--- config.mk ---
export PLATFORM = ihp-sg13g2
export DESIGN_NAME = fw_hazard_unit_flat
export DESIGN_NICKNAME = d
export VERILOG_FILES = /design/src/rtl/fw_hazard_if.sv /design/src/rtl/fw_hazard_unit.sv /design/src/flat_wrapper.sv
export SDC_FILE = /design/constraint.sdc
export NUM_CORES = 1
export LEC_CHECK = 0
export ABC_AREA = 1
export BUFFER_PORTS_ARGS = -buffer_cell sg13g2_buf_2
export CORE_AREA = 20 20 83 86
export DETAILED_ROUTE_END_ITERATION = 16
export DIE_AREA = 0 0 103 106
export PLACE_DENSITY = 0.63
export RECOVER_POWER = 50
export SYNTH_ARGS = -nofsm -noshare
export SYNTH_HDL_FRONTEND = slang
export SYNTH_SLANG_ARGS = --single-unit
--- constraint.sdc ---
create_clock -name clk -period 1.2 [get_ports clk]
set_input_delay 0.18 -clock clk [delete_from_list [all_inputs] [get_ports clk]]
set_output_delay 0.18 -clock clk [all_outputs]
set_load 0.01 [all_outputs]
--- src/rtl/fw_hazard_if.sv ---
// Handshake bundle between the pipeline control and fw_hazard_unit.
// HAZ_PERF_CNT_EN adds the stall/flush performance counter outputs.
interface fw_hazard_if #(
  parameter int unsigned AW   = 5,
  parameter int unsigned NSRC = 2
);
  logic [NSRC*AW-1:0] ex_src;
  logic [NSRC*AW-1:0] id_src;
  logic [NSRC-1:0]    id_src_valid;
  logic               memread_ex;
  logic [AW-1:0]      rd_ex;
  logic               regwrite_mem;
  logic [AW-1:0]      rd_mem;
  logic               regwrite_wb;
  logic [AW-1:0]      rd_wb;
  logic               md_start;
  logic               id_md_use;
  logic               branch_taken;
  logic [2*NSRC-1:0]  forward;
  logic               stall;
  logic               bubble_ex;
  logic               flush_id;
  logic               md_busy;
`ifdef HAZ_PERF_CNT_EN
  logic [31:0]        stall_cnt;
  logic [31:0]        flush_cnt;
`endif

  modport master (
    output ex_src, id_src, id_src_valid, memread_ex, rd_ex,
           regwrite_mem, rd_mem, regwrite_wb, rd_wb,
           md_start, id_md_use, branch_taken,
`ifdef HAZ_PERF_CNT_EN
    input  stall_cnt, flush_cnt,
`endif
    input  forward, stall, bubble_ex, flush_id, md_busy
  );

  modport slave (
    input  ex_src, id_src, id_src_valid, memread_ex, rd_ex,
           regwrite_mem, rd_mem, regwrite_wb, rd_wb,
           md_start, id_md_use, branch_taken,
`ifdef HAZ_PERF_CNT_EN
    output stall_cnt, flush_cnt,
`endif
    output forward, stall, bubble_ex, flush_id, md_busy
  );
endinterface

--- src/rtl/fw_hazard_unit.sv ---
// Forwarding, load-use / mult-div hazard and branch flush control for the 5-stage core.
// Optional stall/flush performance counters under HAZ_PERF_CNT_EN.
module fw_hazard_unit #(
  parameter int unsigned AW     = 5,
  parameter int unsigned NSRC   = 2,
  parameter int unsigned MD_LAT = 4
) (
  input logic        clk,
  input logic        reset,
  fw_hazard_if.slave hz
);
  localparam int unsigned CW = $clog2(MD_LAT + 1);

  typedef enum logic {MD_IDLE, MD_BUSY} md_state_e;

  md_state_e         state_q, state_d;
  logic [CW-1:0]     cnt_q, cnt_d;
  logic [2*NSRC-1:0] fwd;
  logic              lu, md_busy, md_hazard, md_accept;
  logic              stall_c, bubble_c, flush_c;

  always_comb begin
    fwd = '0;
    for (int unsigned i = 0; i < NSRC; i++) begin
      if (hz.regwrite_mem && hz.rd_mem == hz.ex_src[i*AW +: AW] && hz.rd_mem != '0)
        fwd[2*i +: 2] = 2'd1;
      else if (hz.regwrite_wb && hz.rd_wb == hz.ex_src[i*AW +: AW] && hz.rd_wb != '0)
        fwd[2*i +: 2] = 2'd2;
    end
    if (reset) fwd = '0;
  end

  always_comb begin
    lu = 1'b0;
    for (int unsigned i = 0; i < NSRC; i++)
      if (hz.id_src_valid[i] && hz.id_src[i*AW +: AW] == hz.rd_ex) lu = 1'b1;
    lu = lu && hz.memread_ex && hz.rd_ex != '0;
  end

  assign md_busy   = (state_q == MD_BUSY);
  assign md_hazard = hz.id_md_use && md_busy;

  // A taken branch discards the ID instruction, so its hazards never stall.
  always_comb begin
    stall_c  = 1'b0;
    bubble_c = 1'b0;
    flush_c  = 1'b0;
    if (!reset) begin
      if (hz.branch_taken) begin
        flush_c  = 1'b1;
        bubble_c = 1'b1;
      end else if (lu || md_hazard) begin
        stall_c  = 1'b1;
        bubble_c = 1'b1;
      end
    end
  end

  assign md_accept = hz.md_start && !stall_c && !hz.branch_taken && !reset;

  always_comb begin
    state_d = state_q;
    cnt_d   = cnt_q;
    case (state_q)
      MD_IDLE: if (md_accept) begin
        state_d = MD_BUSY;
        cnt_d   = CW'(MD_LAT - 1);
      end
      MD_BUSY: if (cnt_q == '0) state_d = MD_IDLE;
               else             cnt_d   = cnt_q - CW'(1);
      default: state_d = MD_IDLE;
    endcase
  end

  always_ff @(posedge clk) begin
    if (reset) begin
      state_q <= MD_IDLE;
      cnt_q   <= '0;
    end else begin
      state_q <= state_d;
      cnt_q   <= cnt_d;
    end
  end

  assign hz.forward   = fwd;
  assign hz.stall     = stall_c;
  assign hz.bubble_ex = bubble_c;
  assign hz.flush_id  = flush_c;
  assign hz.md_busy   = md_busy;

`ifdef HAZ_PERF_CNT_EN
  logic [31:0] stall_cnt_q, stall_cnt_d, flush_cnt_q, flush_cnt_d;

  always_comb begin
    stall_cnt_d = stall_c ? stall_cnt_q + 32'd1 : stall_cnt_q;
    flush_cnt_d = flush_c ? flush_cnt_q + 32'd1 : flush_cnt_q;
  end

  always_ff @(posedge clk) begin
    if (reset) begin
      stall_cnt_q <= '0;
      flush_cnt_q <= '0;
    end else begin
      stall_cnt_q <= stall_cnt_d;
      flush_cnt_q <= flush_cnt_d;
    end
  end

  assign hz.stall_cnt = stall_cnt_q;
  assign hz.flush_cnt = flush_cnt_q;
`endif
endmodule

--- src/flat_wrapper.sv ---
// flat-port wrapper written by rule: the top's interface ports become plain ports
module fw_hazard_unit_flat 
#(
  parameter int unsigned AW     = 5,
  parameter int unsigned NSRC   = 2,
  parameter int unsigned MD_LAT = 4
)
  (clk, reset, hz_ex_src, hz_id_src, hz_id_src_valid, hz_memread_ex, hz_rd_ex, hz_regwrite_mem, hz_rd_mem, hz_regwrite_wb, hz_rd_wb, hz_md_start, hz_id_md_use, hz_branch_taken, hz_forward, hz_stall, hz_bubble_ex, hz_flush_id, hz_md_busy);
  fw_hazard_if #(.AW(AW), .NSRC(NSRC)) hz_i ();
  input logic clk;
  input logic reset;
  input wire logic [$bits(hz_i.ex_src)-1:0] hz_ex_src;
  input wire logic [$bits(hz_i.id_src)-1:0] hz_id_src;
  input wire logic [$bits(hz_i.id_src_valid)-1:0] hz_id_src_valid;
  input wire logic [$bits(hz_i.memread_ex)-1:0] hz_memread_ex;
  input wire logic [$bits(hz_i.rd_ex)-1:0] hz_rd_ex;
  input wire logic [$bits(hz_i.regwrite_mem)-1:0] hz_regwrite_mem;
  input wire logic [$bits(hz_i.rd_mem)-1:0] hz_rd_mem;
  input wire logic [$bits(hz_i.regwrite_wb)-1:0] hz_regwrite_wb;
  input wire logic [$bits(hz_i.rd_wb)-1:0] hz_rd_wb;
  input wire logic [$bits(hz_i.md_start)-1:0] hz_md_start;
  input wire logic [$bits(hz_i.id_md_use)-1:0] hz_id_md_use;
  input wire logic [$bits(hz_i.branch_taken)-1:0] hz_branch_taken;
  output wire logic [$bits(hz_i.forward)-1:0] hz_forward;
  output wire logic [$bits(hz_i.stall)-1:0] hz_stall;
  output wire logic [$bits(hz_i.bubble_ex)-1:0] hz_bubble_ex;
  output wire logic [$bits(hz_i.flush_id)-1:0] hz_flush_id;
  output wire logic [$bits(hz_i.md_busy)-1:0] hz_md_busy;
  assign hz_i.ex_src = hz_ex_src;
  assign hz_i.id_src = hz_id_src;
  assign hz_i.id_src_valid = hz_id_src_valid;
  assign hz_i.memread_ex = hz_memread_ex;
  assign hz_i.rd_ex = hz_rd_ex;
  assign hz_i.regwrite_mem = hz_regwrite_mem;
  assign hz_i.rd_mem = hz_rd_mem;
  assign hz_i.regwrite_wb = hz_regwrite_wb;
  assign hz_i.rd_wb = hz_rd_wb;
  assign hz_i.md_start = hz_md_start;
  assign hz_i.id_md_use = hz_id_md_use;
  assign hz_i.branch_taken = hz_branch_taken;
  assign hz_forward = hz_i.forward;
  assign hz_stall = hz_i.stall;
  assign hz_bubble_ex = hz_i.bubble_ex;
  assign hz_flush_id = hz_i.flush_id;
  assign hz_md_busy = hz_i.md_busy;
  fw_hazard_unit #(.AW(AW), .NSRC(NSRC), .MD_LAT(MD_LAT)) u_core (.clk(clk), .reset(reset), .hz(hz_i));
endmodule
Word-level counts from Yosys, hierarchy flattened. Cells that the tools add are included.

Bits of input ports: 45. Flip-flop bits (word level): 4. Word-level logic and storage cells: 57. Output and inout port bits: 8.

Bitwise gates (word level): 1. Reduce and logical (&&, ||, !) cells: 25. Multiplexer cells: 20. $add $sub $neg: 1. Equal/unequal tests: 8.

Operator list (count): == test 5 bit (6); logical AND 1 bit (16); nonzero test 5 bit (3); 2-to-1 mux 1 bit (11); 2-to-1 mux 2 bit (4); 2-to-1 mux 3 bit (2); one-hot mux 3 bit (2 select lines) (1); 2-to-1 mux 4 bit (1); logical NOT 1 bit (3); logical NOT 3 bit (1); subtractor 3 x 1 -> 3 bit (second input constant) (1); inequality test 2 x 1 -> 1 bit (second input constant) (1); inequality test 2 bit (second input constant) (1); one-hot mux 1 bit (2 select lines) (1); AND reduction 2 bit (1); logical OR 1 bit (1); NOT 1 bit (1).

Longest topological paths before layout. Gate-level depths: netlist (run 1).

Depth in word-level cells: 16. Gate-level depth with buffers: 11. Gate-level depth less buffers: 11.

Worst setup path after synthesis (run 1). OpenSTA, ideal clock, no wires.

Path kind: input -> output. Start: input port hz_id_src[7]. End: output port hz_stall. Cell stages on the path: 10. Setup slack: 0.331 ns. Arrival time: 0.689 ns. Buffers on the path: 0. Cells stage by stage: inv_2 nand2_1 nand2_1 nor2_2 nand3_1 nand2_1 nand2_2 nand2_2 nand2_1 nor2_1.

Longest elaborated chain between the ends: 9.

RTL lines: from (decl) (line flat_wrapper.sv:13) `input wire logic [$bits(hz_i.id_src)-1:0] hz_id_src;`; == test 5 bit (line fw_hazard_unit.sv:36) `if (hz.id_src_valid[i] && hz.id_src[i*AW +: AW] == hz.rd_ex) lu = 1'b1;`; logical AND 1 bit (line fw_hazard_unit.sv:36); 2-to-1 mux 1 bit (line fw_hazard_unit.sv:36); logical AND 1 bit (2 in series) (line fw_hazard_unit.sv:37) `lu = lu && hz.memread_ex && hz.rd_ex != '0;`; logical OR 1 bit (line fw_hazard_unit.sv:52) `end else if (lu || md_hazard) begin`; 2-to-1 mux 1 bit (line fw_hazard_unit.sv:52); 2-to-1 mux 1 bit (line fw_hazard_unit.sv:49) `if (hz.branch_taken) begin`; 2-to-1 mux 1 bit (line fw_hazard_unit.sv:48) `if (!reset) begin`; to (decl) (line flat_wrapper.sv:25) `output wire logic [$bits(hz_i.stall)-1:0] hz_stall;`.

Every way passes these cells.

Worst setup path in the final report (run 1).
Start: input port hz_rd_mem[4]. End: output port hz_forward[0].

Longest elaborated chain between the ends: 5.

RTL lines: from (decl) (line flat_wrapper.sv:18) `input wire logic [$bits(hz_i.rd_mem)-1:0] hz_rd_mem;`; == test 5 bit (line fw_hazard_unit.sv:25) `if (hz.regwrite_mem && hz.rd_mem == hz.ex_src[i*AW +: AW] && hz.rd_mem != '0)`; logical AND 1 bit (line fw_hazard_unit.sv:25); logical AND 1 bit * (line fw_hazard_unit.sv:25); 2-to-1 mux 2 bit * (line fw_hazard_unit.sv:25); 2-to-1 mux 4 bit * (line fw_hazard_unit.sv:30) `if (reset) fwd = '0;`; to (decl) (line flat_wrapper.sv:24) `output wire logic [$bits(hz_i.forward)-1:0] hz_forward;`.

Every way passes the cells marked *; elsewhere a longest branch is shown, timed or not.

==> results of run 1 <==
[per-layer routing]
layer | vias up | track usage | wire length [microns]
Metal2 | 391 | 0.126 | 1960
Metal4 | 0 | 0 | 19
Metal1 | 546 | - | -
Metal5 | - | 0 | 0
Metal3 | 8 | 0.0902 | 1940
[per-stage QoR]
stage | hold WS [ns] | setup WS (ns) | cell area [sq um] | power, uW | std cells
2_1_floorplan | 0.233 | 0.331 | 1430 | 291 | 141
3_3_place_gp | 0.355 | 0.108 | 1910 | 378 | 194
3_5_place_dp | 0.350 | 0.0995 | 1910 | 382 | 194
4_1_cts | 0.206 | 0.0947 | 1930 | 464 | 197
5_1_grt | 0.204 | 0.00691 | 1930 | 495 | 197
6_report | 0.209 | 0.117 | 1930 | 459 | 197
[power by group through the flow]
stage | Sequential, uW | Combinational (uW) | Clock (uW)
floorplan | 196 | 95.4 | 0
finish | 195 | 185 | 79.5
global placement | 196 | 181 | 0
CTS | 195 | 186 | 83.0
detailed placement | 197 | 185 | 0
global route | 196 | 207 | 92.6
[worst reg2reg max path: stages, from the launching register on]
cell and delay [ns]:
dfrbpq_1 0.20, nor2_1 0.10, a21oi_1 0.11, a21oi_1 0.09, nor2b_2 0.11, nor2b_1 0.09
[layout by cell type (no fill, tap or decap), types with 3 or more instances in the layout]
master,count
inv_1,19
nor4_1,4
buf_1,3
dfrbpq_1,4
nand2b_1,6
nand2_2,8
xor2_1,4
nor2_1,9
nor3_1,4
buf_2,53
tiehi,4
inv_2,5
nor2b_1,9
nand2_1,25
nand4_1,3
xnor2_1,12
nand3_1,8
a21oi_1,6
[flip-flops by register name (all words and copies together), names as in the netlist]
name               flops
u_core.cnt_q           3
u_core.hz.md_busy      1
[worst min path at each step]
stage,from,to,slack [ns]
finish,reset,u_core.hz.md_busy,0.21
global route,reset,u_core.hz.md_busy,0.20
CTS,reset,u_core.hz.md_busy,0.21
detailed placement,reset,u_core.hz.md_busy,0.35
global placement,reset,u_core.hz.md_busy,0.35
floorplan,reset,u_core.hz.md_busy,0.23
[kinds of logic after synthesis]
kind of cell / count (synthesis) / share of synthesized area
XOR/XNOR: 16 / 0.165
other: 1 / 0.00517
AO/OA/AOI/OAI: 10 / 0.0671
AND/OR/NAND/NOR: 82 / 0.516
flip-flops: 4 / 0.140
buffers and inverters: 25 / 0.107
[cell type report]
class	count	area, sq um
tie cells	4	29.0
inverters	25	151
clock buffers	3	27.2
multi-input cells	108	1050
repair buffers	53	475
flip-flops and latches	4	196
fillers	251	1850
==> impl_metrics.env, run 1 <==
export IMPL_outcome="completed"
export IMPL_tightestPinTransition_ns=0.236
export IMPL_core_sq_mm=0.00377
export IMPL_post_route_period_util=0.903
export IMPL_ys_top_cells_by_area="dfrbpq_1 (14%), nand2_1 (12%), xnor2_1 (12%)"
export IMPL_crit_path_start="hz_rd_mem[4]"
export IMPL_cts_root_buf="buf_2"
export IMPL_clk_pin_slew_worst_paths_ns=0.03
export IMPL_pwr_share_comb=0.403
export IMPL_vias=945
export IMPL_cp_endpoint="hz_forward[0]"
export IMPL_path_class="in2out"
export IMPL_drc=0
export IMPL_drt_first_pass_iters=4
export IMPL_place_congestion=0.613
export IMPL_ir_drop_uv=1460
export IMPL_die_area_sq_mm=0.0109
export IMPL_tap_cells=0
export IMPL_die_w_microns=103
export IMPL_crit_cells=6
export IMPL_setup_violations=0
export IMPL_totalWireLength_mm=3.93
export IMPL_r2r_end="u_core.cnt_q[2]"
export IMPL_power_density_mw_per_mm2=239
export IMPL_initial_core_util=0.372
export IMPL_cp_max_fo=3
export IMPL_ys_seq_area_frac=0.140
export IMPL_cts_sinks=4
export IMPL_crit_top_cell="buf_2"
export IMPL_finalClockSkew_ns=0.000705
export IMPL_cts_tree="done"
export IMPL_cts_max_level=1
export IMPL_post_synth_top_count_cell="nand2_1"
export IMPL_hold_violations=0
export IMPL_grt_max_degree=8
export IMPL_grt_pass1_wl_mm=6.34
export IMPL_slowest_delay_ns=0.25
export IMPL_avgSynthCellArea_sq_um=10.2
export IMPL_area_growth_syn_to_layout_pct=37.1
export IMPL_drv_fanout=0
export IMPL_cts_buffers=3
export IMPL_io_pin_count=53
export IMPL_hp_class="in2reg"
export IMPL_grtUsageTotal=0.0527
export IMPL_synth_common_cells="nand2_1 (24), inv_1 (19), xnor2_1 (12)"
export IMPL_maxCapViolCount=0
export IMPL_worst_path_buf_inv=2
export IMPL_place_hpwl_mm=3.57
export IMPL_r2r_start="u_core.cnt_q[0]"
export IMPL_ctsHoldBuffers=0
export IMPL_whs_path_depth=2
export IMPL_arrival_ns=0.90
export IMPL_p_sw_frac=0.271
export IMPL_ctsResizeCount=0
export IMPL_p_switching_uw=125
export IMPL_drv_slew=0
export IMPL_synth_top_area_frac=0.140
export IMPL_io_buffers=52
export IMPL_postCtsSetupBuffers=0
export IMPL_drive_above_1_share=0.355
export IMPL_yosysWarnings=1
export IMPL_synth_top_area_cell="dfrbpq_1"
export IMPL_syn_cell_area_sq_mm=0.00140
export IMPL_final_nets=244
export IMPL_netlist_cell_type_count=23
export IMPL_antenna_cells=0
export IMPL_reg2reg_depth=5
export IMPL_crit_family="simple AND/OR/NAND/NOR gates"
export IMPL_routedWlPerCell_microns=19.9
export IMPL_synth_seq_cells=4
export IMPL_p_leak_uw=0.122
export IMPL_fin_util=0.510
export IMPL_row_count=16
export IMPL_p_int_uw=335
export IMPL_antenna_found_initial=0
export IMPL_clk_latency_ns=0.13
export IMPL_pwr_share_seq=0.424
export IMPL_setup_tns_ns=0
export IMPL_cts_buffer_depth=2
export IMPL_worst_ep_required_time_ns=1.02
export IMPL_r2r_slack_ns=0.39
export IMPL_first_iter_violations=39
export IMPL_crit_slowest_cell="nor4_1"
export IMPL_endpoint_kind="output pin"
export IMPL_path_cells="buf_2 -> xnor2_1 -> nand3_1 -> nor4_1 -> and2_1 -> buf_2"
export IMPL_die_h_microns=106
export IMPL_relSlewSlack=0.906
export IMPL_rsz0062_at_grt="false"
export IMPL_max_freq_mhz=923
export IMPL_post_route_min_period_ns=1.08
export IMPL_overflow=0
export IMPL_drt_vias_per_instance=4.80
export IMPL_grt_pass1_vias=1057
export IMPL_postRouteAntennaNets=0
export IMPL_crit_path_start_kind="primary input"
export IMPL_synth_cells=138
export IMPL_clockPowerShare=0.173
export IMPL_ys_flop_type="dfrbpq_1"
No activity file was read; power rests on OpenSTA's default activity.
==> run 2: changes to the inputs <==
GPL_TIMING_DRIVEN = 0   (was not set)
==> impl_metrics.env, run 2 (synthesized netlist as in run 1, its figures left out) <==
export IMPL_reg2reg_depth=5
export IMPL_vias=961
export IMPL_crit_path_start="hz_rd_mem[0]"
export IMPL_p_switching_uw=128
export IMPL_cts_max_level=1
export IMPL_cts_buffer_depth=2
export IMPL_place_ws_ns=0.0979
export IMPL_regMostFlops="u_core.cnt_q"
export IMPL_pwr_share_seq=0.421
export IMPL_use_metal3=0.0899
export IMPL_initial_core_util=0.372
export IMPL_whs_path_depth=2
export IMPL_die_w_microns=103
export IMPL_setup_tns_ns=0
export IMPL_overflow=0
export IMPL_setup_violations=0
export IMPL_outcome="completed"
export IMPL_io_buffers=52
export IMPL_drt_vias_per_instance=4.90
export IMPL_r2r_start="u_core.hz.md_busy"
export IMPL_largest_register_ffs=3
export IMPL_cp_endpoint="hz_forward[0]"
export IMPL_finalClockSkew_ns=0.000151
export IMPL_clk_pin_slew_worst_paths_ns=0.03
export IMPL_use_metal2=0.134
export IMPL_r2r_end="u_core.cnt_q[2]"
export IMPL_postCtsSetupBuffers=0
export IMPL_endpoint_kind="output pin"
export IMPL_worst_hold_slack_ns=0.218
export IMPL_cts_root_buf="buf_2"
export IMPL_post_route_period_util=0.952
export IMPL_place_area_sq_mm=0.00190
export IMPL_r2r_slack_ns=0.40
export IMPL_ir_drop_uv=3940
export IMPL_final_nets=243
export IMPL_drive_above_1_share=0.378
export IMPL_drc=0
export IMPL_metal4_usage=0.00230
export IMPL_clockPowerShare=0.171
export IMPL_rsz0062_at_grt="false"
export IMPL_grt_pass1_wl_mm=6.53
export IMPL_design_area_sq_mm=0.00194
export IMPL_antenna_found_initial=0
export IMPL_cts_tree="done"
export IMPL_tap_cells=0
export IMPL_final_cell_mix="buf_2 (53), nand2_1 (24), inv_1 (18), xnor2_1 (12)"
export IMPL_pwr_share_comb=0.408
export IMPL_max_freq_mhz=875
export IMPL_postLayoutSetupSlackWorst_ns=0.0575
export IMPL_p_leak_uw=0.122
export IMPL_core_sq_mm=0.00377
export IMPL_power_density_mw_per_mm2=239
export IMPL_place_congestion=0.600
export IMPL_area_growth_syn_to_layout_pct=38.0
export IMPL_cts_buffers=3
export IMPL_cts_sinks=4
export IMPL_totalWireLength_mm=4.08
export IMPL_die_h_microns=106
export IMPL_io_pin_count=53
export IMPL_grt_pass1_vias=1040
export IMPL_layout_commonest_cell="buf_2"
export IMPL_drv_slew=0
export IMPL_grtUsageTotal=0.0548
export IMPL_post_route_min_period_ns=1.14
export IMPL_gr_max_usage_layer="Metal2"
export IMPL_hold_violations=0
export IMPL_p_int_uw=335
export IMPL_worst_ep_required_time_ns=1.02
export IMPL_p_total_uw=463
export IMPL_place_hpwl_mm=3.72
export IMPL_relSlewSlack=0.880
export IMPL_row_count=16
export IMPL_hp_class="in2reg"
export IMPL_arrival_ns=0.96
export IMPL_cp_max_fo=3
export IMPL_crit_path_start_kind="primary input"
export IMPL_postRouteAntennaNets=0
export IMPL_maxCapViolCount=0
export IMPL_die_area_sq_mm=0.0109
export IMPL_first_iter_violations=22
export IMPL_tightestPinTransition_ns=0.300
export IMPL_routedWlPerCell_microns=20.8
export IMPL_path_class="in2out"
export IMPL_p_sw_frac=0.276
export IMPL_drt_first_pass_iters=4
export IMPL_drv_fanout=0
export IMPL_clk_latency_ns=0.13
export IMPL_antenna_cells=0
export IMPL_grt_max_degree=8
-- run 2: worst max-delay path: stages --
cell     delay (ns)
buf_2          0.07
xnor2_1        0.09
nand3_1        0.09
nor4_1         0.30
and2_1         0.15
buf_2          0.09
-- run 2: per-layer routing --
metal / part of all wire / wire length [microns]
Metal2: 0.51 / 2080
Metal3: 0.47 / 1930
Metal4: 0.017 / 70
Metal5: 0 / 0
-- run 2: how the worst min path moves through the flow --
stage	startpoint	end	slack, ns
after floorplan	reset	u_core.hz.md_busy	0.23
after global placement	reset	u_core.hz.md_busy	0.35
after detailed placement	reset	u_core.hz.md_busy	0.35
after CTS	reset	u_core.hz.md_busy	0.21
after global routing	reset	u_core.hz.md_busy	0.23
final	reset	u_core.hz.md_busy	0.22
-- run 2: metrics by stage --
stage | cells | util
2_1_floorplan | 141 | -
3_3_place_gp | 193 | 0.503
3_5_place_dp | 193 | 0.503
4_1_cts | 196 | 0.510
5_1_grt | 196 | 0.513
6_report | 196 | 0.513
-- run 2: area by class of cell --
class / instances / area, sq um
tie: 4 / 29.0
sequential: 4 / 196
timing repair buffer: 52 / 468
multi-input combinational: 108 / 1070
clock buffer: 3 / 27.2
fill: 255 / 1840
inverter: 25 / 152
-- run 2: power groups by stage --
stage | Sequential (uW) | Combinational [uW] | Clock [uW]
after global routing | 196 | 211 | 87.3
final | 195 | 189 | 79.2
after CTS | 195 | 187 | 80.0
after global placement | 196 | 179 | 0
after detailed placement | 197 | 186 | 0
after floorplan | 196 | 95.4 | 0
-- run 2: timing repair --
action,4_1_cts,5_1_grt
hold buffers,0,0
endpoints found under the setup margin,0,3
gates resized for setup,0,4
==> run 3: changes to the inputs <==
CORE_AREA = 18 18 81 84   (was 20 20 83 86)
DIE_AREA = 0 0 99 102   (was 0 0 103 106)
SETUP_SLACK_MARGIN = 0.2   (was not set)
==> impl_metrics.env, run 3 (synthesized netlist as in run 1, its figures left out) <==
export IMPL_outcome="completed"
export IMPL_grt_pass1_wl_mm=6.45
export IMPL_antenna_cells=0
export IMPL_crit_slowest_cell="nor4_2"
export IMPL_arrival_ns=0.87
export IMPL_endpoint_kind="output pin"
export IMPL_drv_fanout=0
export IMPL_tightestPinTransition_ns=0.148
export IMPL_antenna_found_initial=0
export IMPL_initial_core_util=0.350
export IMPL_grt_max_degree=8
export IMPL_totalWireLength_mm=4.33
export IMPL_rsz0062_at_grt="true"
export IMPL_pwr_share_comb=0.470
export IMPL_postLayoutSetupSlackWorst_ns=0.145
export IMPL_path_cells="buf_2 -> xnor2_1 -> nand3_1 -> nor4_2 -> and2_1 -> buf_2"
export IMPL_grt_pass1_vias=1017
export IMPL_wl_metal2_mm=2.36
export IMPL_die_h_microns=102
export IMPL_row_count=17
export IMPL_clockPowerShare=0.158
export IMPL_final_cell_mix="buf_2 (41), nand2_1 (17), nand2_2 (16), inv_1 (13), xnor2_1 (12)"
export IMPL_cts_tree="done"
export IMPL_grtUsageTotal=0.0581
export IMPL_min_to="u_core.hz.md_busy"
export IMPL_r2r_end="u_core.cnt_q[2]"
export IMPL_drc=0
export IMPL_vias=1045
export IMPL_r2r_start="u_core.cnt_q[0]"
export IMPL_worst_ep_required_time_ns=1.02
export IMPL_power_density_mw_per_mm2=223
export IMPL_setup_tns_ns=0
export IMPL_whs_path_depth=2
export IMPL_regMostFlops="u_core.cnt_q"
export IMPL_overflow=0
export IMPL_p_leak_uw=0.123
export IMPL_min_delay_start="reset"
export IMPL_crit_path_start_kind="primary input"
export IMPL_pwr_share_seq=0.372
export IMPL_cts_max_level=1
export IMPL_setup_violations=0
export IMPL_drt_first_pass_iters=4
export IMPL_cts_buffers=3
export IMPL_cts_sinks=4
export IMPL_clk_latency_ns=0.14
export IMPL_die_area_sq_mm=0.0101
export IMPL_tap_cells=0
export IMPL_wl_metal4_microns=129
export IMPL_finalClockSkew_ns=0.00380
export IMPL_p_int_uw=380
export IMPL_slowest_delay_ns=0.19
export IMPL_first_iter_violations=44
export IMPL_hp_class="in2reg"
export IMPL_postRouteAntennaNets=0
export IMPL_cts_buffer_depth=2
export IMPL_maxCapViolCount=0
export IMPL_p_total_uw=524
export IMPL_drt_vias_per_instance=5.17
export IMPL_core_sq_mm=0.00401
export IMPL_max_freq_mhz=948
export IMPL_largest_register_ffs=3
export IMPL_relSlewSlack=0.941
export IMPL_p_sw_frac=0.276
export IMPL_reg2reg_depth=5
export IMPL_place_congestion=0.586
export IMPL_drv_slew=0
export IMPL_hold_violations=0
export IMPL_post_route_min_period_ns=1.05
export IMPL_place_hpwl_mm=3.65
export IMPL_ir_drop_uv=2300
export IMPL_clk_pin_slew_worst_paths_ns=0.03
export IMPL_io_buffers=52
export IMPL_cts_root_buf="buf_2"
export IMPL_drive_above_1_share=0.460
export IMPL_ctsHoldBuffers=0
export IMPL_p_switching_uw=144
export IMPL_place_ws_ns=0.0768
export IMPL_final_nets=249
export IMPL_die_w_microns=99
export IMPL_r2r_slack_ns=0.40
export IMPL_post_route_period_util=0.879
export IMPL_metal3WireLength_mm=1.84
export IMPL_cp_max_fo=4
export IMPL_path_class="in2out"
export IMPL_layout_commonest_cell="buf_2"
export IMPL_crit_top_cell="buf_2"
export IMPL_io_pin_count=53
export IMPL_area_growth_syn_to_layout_pct=67.1
export IMPL_routedWlPerCell_microns=21.4
[run 3: cell types whose count changed in the layout (fill, tap and decap cells not counted), sizes merged]
cell  delta
buf      +6
[run 3: worst max-delay path: cells and delay by family]
kind	cells	cell delay (ns)
buf+inv	2	0.17
simple gates	3	0.43
xor+xnor	1	0.10
[run 3: area by class of cell]
cell class	instances	area (sq um)
Timing Repair Buffer	58	773
Tie cell	4	29.0
Sequential cell	4	196
Clock buffer	3	27.2
Multi-Input combinational cell	108	1140
Inverter	25	176
Fill cell	233	1660
[run 3: timing repair]
action,4_1_cts,5_1_grt
setup buffers,4,2
pin swaps,9,12
endpoints found under the setup margin,6,10
resized for setup,22,21
[run 3: worst max path at each step]
| stage | startpoint | endpoint | depth (start not counted) |
|---|---|---|---|
| 2_1_floorplan | hz_id_src[7] | hz_stall | 10 |
| 3_3_place_gp | hz_rd_ex[2] | hz_stall | 10 |
| 3_5_place_dp | reset | hz_forward[3] | 7 |
| 4_1_cts | reset | hz_forward[3] | 7 |
| 5_1_grt | hz_id_src[5] | hz_stall | 12 |
| 6_report | hz_rd_mem[1] | hz_forward[2] | 6 |
[run 3: routing by layer]
metal   track usage  part of all wire
Metal5            0                 0
Metal4            0             0.030
Metal3       0.0866              0.42
Metal2        0.152              0.55
[run 3: power by group through the flow]
| stage | Sequential (uW) | Combinational (uW) | Clock, uW |
|---|---|---|---|
| 2_1_floorplan | 196 | 95.4 | 0 |
| 3_3_place_gp | 196 | 180 | 0 |
| 3_5_place_dp | 197 | 187 | 0 |
| 4_1_cts | 195 | 215 | 85.5 |
| 5_1_grt | 196 | 268 | 93.2 |
| 6_report | 195 | 247 | 82.6 |
[run 3: metrics by stage]
step / cell area, sq um / hold slack [ns] / util / instances
after global routing: 2350 / 0.230 / 0.585 / 202
after detailed placement: 1900 / 0.357 / 0.473 / 193
after floorplan: 1430 / 0.233 / - / 141
after global placement: 1900 / 0.358 / 0.473 / 193
after CTS: 2140 / 0.229 / 0.533 / 200
final: 2350 / 0.231 / 0.585 / 202
